==> config.mk <==
export PLATFORM = asap7
export DESIGN_NAME = fifo_rd_unpack_64to32
export DESIGN_NICKNAME = d
export VERILOG_FILES = /design/src/rtl/fifo_rd_unpack_64to32.sv
export SDC_FILE = /design/constraint.sdc
export NUM_CORES = 1
export LEC_CHECK = 0
export BUFFER_PORTS_ARGS = -buffer_cell BUFx2_ASAP7_75t_R
export CAP_MARGIN = 25
export CORE_MARGIN = 1.5
export CORE_UTILIZATION = 55
export CORNER = TC
export DETAILED_ROUTE_END_ITERATION = 10
export MAX_ROUTING_LAYER = M5
export PLACE_DENSITY = 0.81
export SLEW_MARGIN = 30
export SYNTH_ARGS = -nofsm -noshare
export SYNTH_HDL_FRONTEND = slang
export SYNTH_SLANG_ARGS = --single-unit
==> constraint.sdc <==
# times in ps, capacitances in fF
create_clock -name clk -period 340 [get_ports clk]
set_clock_uncertainty 10 [all_clocks]
set_input_delay 17 -clock clk [delete_from_list [all_inputs] [get_ports clk]]
set_output_delay 17 -clock clk [all_outputs]
set_load 5 [all_outputs]
==> src/rtl/fifo_rd_unpack_64to32.sv <==
// Purpose: drain a FWFT 64-bit FIFO into a framed 32-bit valid/ready stream, high half first.
// Latency: FIFO head present with holding register empty -> o_valid one cycle later; one half-word per cycle sustained.
// Backpressure: i_ready low holds o_data and flags stable; the next word is popped only on the final-half accept.
module fifo_rd_unpack_64to32 #(
    parameter int LEN_W  = 16,
    parameter int PCNT_W = 16
) (
    input  logic              clk,
    input  logic              rst_n,
    input  logic [63:0]       i_fifo_data,
    input  logic              i_fifo_empty,
    output logic              o_fifo_rd_en,
    output logic              o_valid,
    output logic [31:0]       o_data,
    output logic              o_first,
    output logic              o_last,
    input  logic              i_ready,
    output logic              o_busy,
    output logic [PCNT_W-1:0] o_pkt_cnt
);

    typedef enum logic {
        ST_HDR  = 1'b0,
        ST_BODY = 1'b1
    } state_t;

    state_t             state;
    logic [63:0]        hold;
    logic               hold_vld;
    logic               hs;
    logic               tag_first;
    logic               tag_last;
    logic [LEN_W-1:0]   rem;
    logic               busy;
    logic [PCNT_W-1:0]  pkt_cnt;

    logic               acc;
    logic               pop;
    logic               last_acc;
    logic [LEN_W-1:0]   hdr_len;

    // Length field sits at the top of the header word.
    assign hdr_len  = i_fifo_data[63 -: LEN_W];

    assign acc      = hold_vld & i_ready;
    // Refill only when the holding register is empty or its final half leaves this cycle;
    // reset gating keeps the FIFO untouched while rst_n is low.
    assign pop      = rst_n & ~i_fifo_empty & (~hold_vld | (acc & hs));
    assign last_acc = acc & tag_last & hs;

    assign o_fifo_rd_en = pop;
    assign o_valid      = hold_vld;
    assign o_data       = hs ? hold[31:0] : hold[63:32];
    assign o_first      = tag_first & ~hs;
    assign o_last       = tag_last & hs;
    assign o_busy       = busy;
    assign o_pkt_cnt    = pkt_cnt;

    // Holding register, half select and packet-framing FSM; the FSM only advances on a pop.
    always_ff @(posedge clk) begin
        if (!rst_n) begin
            hold      <= '0;
            hold_vld  <= 1'b0;
            hs        <= 1'b0;
            tag_first <= 1'b0;
            tag_last  <= 1'b0;
            rem       <= '0;
            state     <= ST_HDR;
        end else if (pop) begin
            hold     <= i_fifo_data;
            hold_vld <= 1'b1;
            hs       <= 1'b0;
            case (state)
                ST_HDR: begin
                    rem       <= hdr_len;
                    tag_first <= 1'b1;
                    if (hdr_len != '0) begin
                        tag_last <= 1'b0;
                        state    <= ST_BODY;
                    end else begin
                        tag_last <= 1'b1;
                        state    <= ST_HDR;
                    end
                end
                ST_BODY: begin
                    tag_first <= 1'b0;
                    rem       <= rem - LEN_W'(1);
                    if (rem == LEN_W'(1)) begin
                        tag_last <= 1'b1;
                        state    <= ST_HDR;
                    end else begin
                        tag_last <= 1'b0;
                    end
                end
                default: state <= ST_HDR;
            endcase
        end else if (acc) begin
            if (hs) begin
                // Word fully sent and nothing to refill with: free it and drop its tags.
                hs        <= 1'b0;
                hold_vld  <= 1'b0;
                tag_first <= 1'b0;
                tag_last  <= 1'b0;
            end else begin
                hs <= 1'b1;
            end
        end
    end

    // Packet bookkeeping: busy spans header pop to last accept; counter counts completed packets.
    always_ff @(posedge clk) begin
        if (!rst_n) begin
            busy    <= 1'b0;
            pkt_cnt <= '0;
        end else begin
            if (last_acc) begin
                pkt_cnt <= pkt_cnt + PCNT_W'(1);
            end
            // A header popped in the same cycle as the previous last accept keeps busy high.
            if (pop && (state == ST_HDR)) begin
                busy <= 1'b1;
            end else if (last_acc) begin
                busy <= 1'b0;
            end
        end
    end

endmodule

# Word-level counts from Yosys, hierarchy flattened
# Cells that the tools add are included.
# totals
inputBits,68
reg_bits,102
out_inout_bits,53
# op_classes
addsub,2
n_reduce_logical,7
mux,17
n_bitwise,14
n_eq_ne,1
# ops
cell,n
2-to-1 mux 32 bit,1
case mux 16 bit (2 select lines),1
"adder 16 x 1 -> 16 bit, second input constant",1
"== test 16 x 1 -> 1 bit, second input constant",1
nonzero test 16 bit,1
"subtractor 16 x 1 -> 16 bit, second input constant",1
2-to-1 mux 1 bit,12
AND 1 bit,8
case mux 1 bit (2 select lines),3
nonzero test 2 bit,3
NOT 1 bit,5
AND reduction 2 bit,1
OR reduction 2 bit,1
logical AND 1 bit,1
bitwise OR 1 bit,1

# Depth between registers and ports, before layout
# depth
word_depth,6
ltp_mapped,8
ltp_nobuf,6

# Worst setup path after synthesis
# Ideal clock, no wire load.
# synth_timing
path_type,register -> register
startpoint,register hs
endpoint,register pkt_cnt[9] (netlist: o_pkt_cnt[9])
t_arrival_ps,259.3
path_buffers,1
stages_incl_launch_ff,7
setup_time_ps,21.5
required_time_ps,308.5
path_slack_ps,49.1
cell_sequence,DFFHQNx1 > BUFx6f > OR4x1 > OR4x2 > OR3x2 > OR3x1 > AOI21x1
# synth_via
elab_chain_cells,1
# synth_rtl
item,line,rtl
start: declaration,30,logic hs;
start signal: assignment,64,hs <= 1'b0;
start signal: assignment,72,hs <= 1'b0;
start signal: assignment,100,hs <= 1'b0;
AND 1 bit,49,assign last_acc = acc & tag_last & hs;
end signal: assignment,117,pkt_cnt <= pkt_cnt + PCNT_W'(1);
end: declaration,35,logic [PCNT_W-1:0] pkt_cnt;
# No other way between the ends.
# A chain may end at the register's enable or synchronous reset.

# Worst setup path after layout
# layout_timing
startpoint,register hs
endpoint,output o_data[23]
# layout_via
elab_chain_cells,1
# layout_rtl
item,line,rtl
2-to-1 mux 32 bit,53,assign o_data = hs ? hold[31:0] : hold[63:32];
end: declaration,14,"output logic [31:0] o_data,"
# No other way between the ends.

==> impl_results.md <==
* Hold EP: hold[62]
* Asr flop ratio synth at 0%
* Min Tclk post-route at 379 ps
* Final setup viols at 27
* Compound-cell area share of the yosys netlist at 22.2%
* Most common flop cell mapped by yosys: DFFHQNx1
* PortBufs at 120
* Final slew viol count at 0
* Final net count at 972
* Failing checks: setup timing
* Number of global-route vias before repair at 6224
* Starting density of the core at 57.1%
* Fin. Hold Viols at 0
* Dominant cell type by area after synthesis: DFFHQNx1
* R2r setup slk at 22 ps
* Ranking of synthesized cells by area: DFFHQNx1 (41%), AND3x1 (8.9%), AO21x1 (8.7%)
* # rows at 41
* Die height at 14.4 um
* Layout Cells excl Fill at 991
* M3 Use GR at 22.4%
* Hold Crit Depth at 4
* Setup slack after layout at -39.2 ps
* DRT Pass-1 Iters at 4
* Global routing usage on M4 at 2.05%
* Post-synthesis adder-cell area fraction at 0%
* Largest family of logic cells by synthesized area: simple AND/OR/NAND/NOR gates
* Share of cells above drive strength 1 at 47.0%
* Max frequency at 2640 MHz
* Reg2reg end: hold[52]
* Actual slew at the worst max-slew pin at 242 ps
* Crit path launch: hs
* Pin count of the biggest net entering global routing at 88
* DP Worst Slack at 36.5 ps
* CTS sink cnt at 102
* Cells after synthesis at 604
* DP Area at 81.2 um^2
* Vias at 6817
* Syn. warnings at 1
* Yosys reg bits at 102
* Area grow syn2layout at 37.0%
* Top Ports at 121
* Critical path class: reg2out
* CP endpoint kind: output pin
* CTS tree: done
* Number of vias per cell at 6.88
* Min-Delay Path Class: in2reg
* Full die area at 209 um^2
* Drt drc at 0
* Reg2reg start: hs
* Clk slew on worst S/H paths at 29 ps
* Post-CTS setup buffers at 0
* Power Dens Cells at 9200 nW/um^2
* First-pass GRT wire length at 2970 um
* Status: finished with violations
* GRT M2 Usage at 23.8%
* Overflow after GRT at 0
* Most utilized layer in the global route result: M2
* Post-synthesis sequential area ratio at 41.3%
* H-tree depth at 3
* Root Driver: BUFx4
* Wirelength, routed at 2010 um
* Synthesized area at 72.0 um^2
* Die width at 14.4 um
* Worst r2r path cells at 7
* Yosys cell types at 31
* Placed Cells at 776
* Iter 0 DRT Violations at 227
* Gpl congestion at 0.586
* Syn_area_per_cell at 0.119 um^2
* Number of routed nets with antenna violations at 0
* Max-cap check violation count at 0
* CTS Buffer Depth at 2
* Ant. Diodes at 0
* Core ar. at 126 um^2
* Synth top cells by count: INVx1 (106), DFFHQNx1 (102), AND3x1 (73), AO21x1 (72), OA21x2 (46)
* Post-DR wirelength/cell at 2.03 um
* Worst-Skew Late Latency at 67 ps
* Syn_nets at 672
* Crit path DAT at 352 ps
* CTS buffer count at 9
* Crit-path max FO at 66
* Simple-gate portion of the synthesized area at 24.3%
* Hold Crit Start: i_fifo_data[62]
* WP data required at 313 ps
* Worst slew margin at 24.3%
* CP startpoint kind: flop
* Hpwl dp at 1130 um
* Tcrit/Tclk final at 112%
* VDD IR-drop max at 3.73 mV
* Layout Cell Area excl Fill at 98.7 um^2
* Leak pwr at 0.0919 uW
* Synth top area share at 41.3%
* Overall Global Routing Usage at 14.1%
* Most common cell in the synthesized netlist: INVx1
* Xor and xnor area share after synthesis at 1.62%
-- final cells by class --
cell class	count	area [um^2]
clock buffers	14	2.32
clock inverters	2	0.146
fillers	512	27.5
inverters	107	4.69
multi-input cells	356	35.1
flip-flops and latches	102	29.8
well taps	82	2.39
repair buffers	328	24.3
-- per-stage QoR --
step	total power [uW]	hold slack (ps)	setup TNS, ps	util (%)
floorplan	566	15.2	0	-
global placement	608	31.9	0	64.4
detailed placement	610	32.2	0	64.4
CTS	889	-38.7	0	75.6
global route	928	0.365	-294	78.2
finish	908	2.20	-670	78.2
-- how the worst max path moves through the flow --
stage / to / slack (ps) / depth (start not counted)
after CTS: o_data[20] / 1 / 4
after global routing: o_data[23] / -22 / 4
final: o_data[23] / -39 / 4
after floorplan: o_pkt_cnt[9] / 49 / 6
after global placement: o_pkt_cnt[15] / 41 / 5
after detailed placement: o_pkt_cnt[15] / 36 / 5
-- kinds of logic (layout without fill, tap and decap cells) --
family / Yosys count / in the layout
flops: 102 / 102
xor+xnor: 7 / 7
compound gates: 159 / 159
simple gates: 190 / 190
buf+inv: 146 / 451
-- worst max-delay path, stage by stage, from the launching register on --
cell and delay [ps]:
DFFHQNx2 79, BUFx8 44, NAND2x1 45, OA21x2 30
BUFx2 29
-- registers in the layout (all words and copies together), names as in the netlist --
name,cells
o_pkt_cnt,16
tag_last,1
hs,1
hold,64
state,1
tag_first,1
o_valid,1
o_busy,1
rem,16
-- power breakdown --
group | internal (uW) | switching, uW | leakage [uW] | total, uW
Clock | 139 | 122 | 0.00341 | 260
Combinational | 123 | 124 | 0.0656 | 246
Sequential | 383 | 17.6 | 0.0228 | 401
-- per-layer routing --
metal	routed length (um)	part of all wire [%]
M2	671	33
M3	996	49
M4	228	11
M5	117	5.8
M6	0	0
M7	0	0
-- cell usage in the layout (no fill, tap or decap), types with 3 or more instances in the layout --
master and count:
AND2x2 14, AND3x1 73, AND4x1 10, AND5x1 7, AO21x1 72, AO221x1 4, AO22x1 8, AO32x1 16
AOI21x1 4, BUFx10 3, BUFx2 319, BUFx3 6, BUFx4 9, DFFHQNx1 101, INVx1 106, NAND2x1 35
NAND2x2 7, NOR2x1 9, OA211x2 4, OA21x2 46, OAI21x1 5, OR3x1 12, OR4x1 10, OR5x1 5
XNOR2x1 3, XNOR2x2 3
-- repair_timing --
action | in CTS | in global routing
hold buffers | 159 | 40
resized for setup | 3 | 9
pin swaps | 0 | 0
endpoints found under the setup margin | 33 | 28
endpoints found under the hold margin | 85 | 28
No activity file was read; power rests on OpenSTA's default activity.
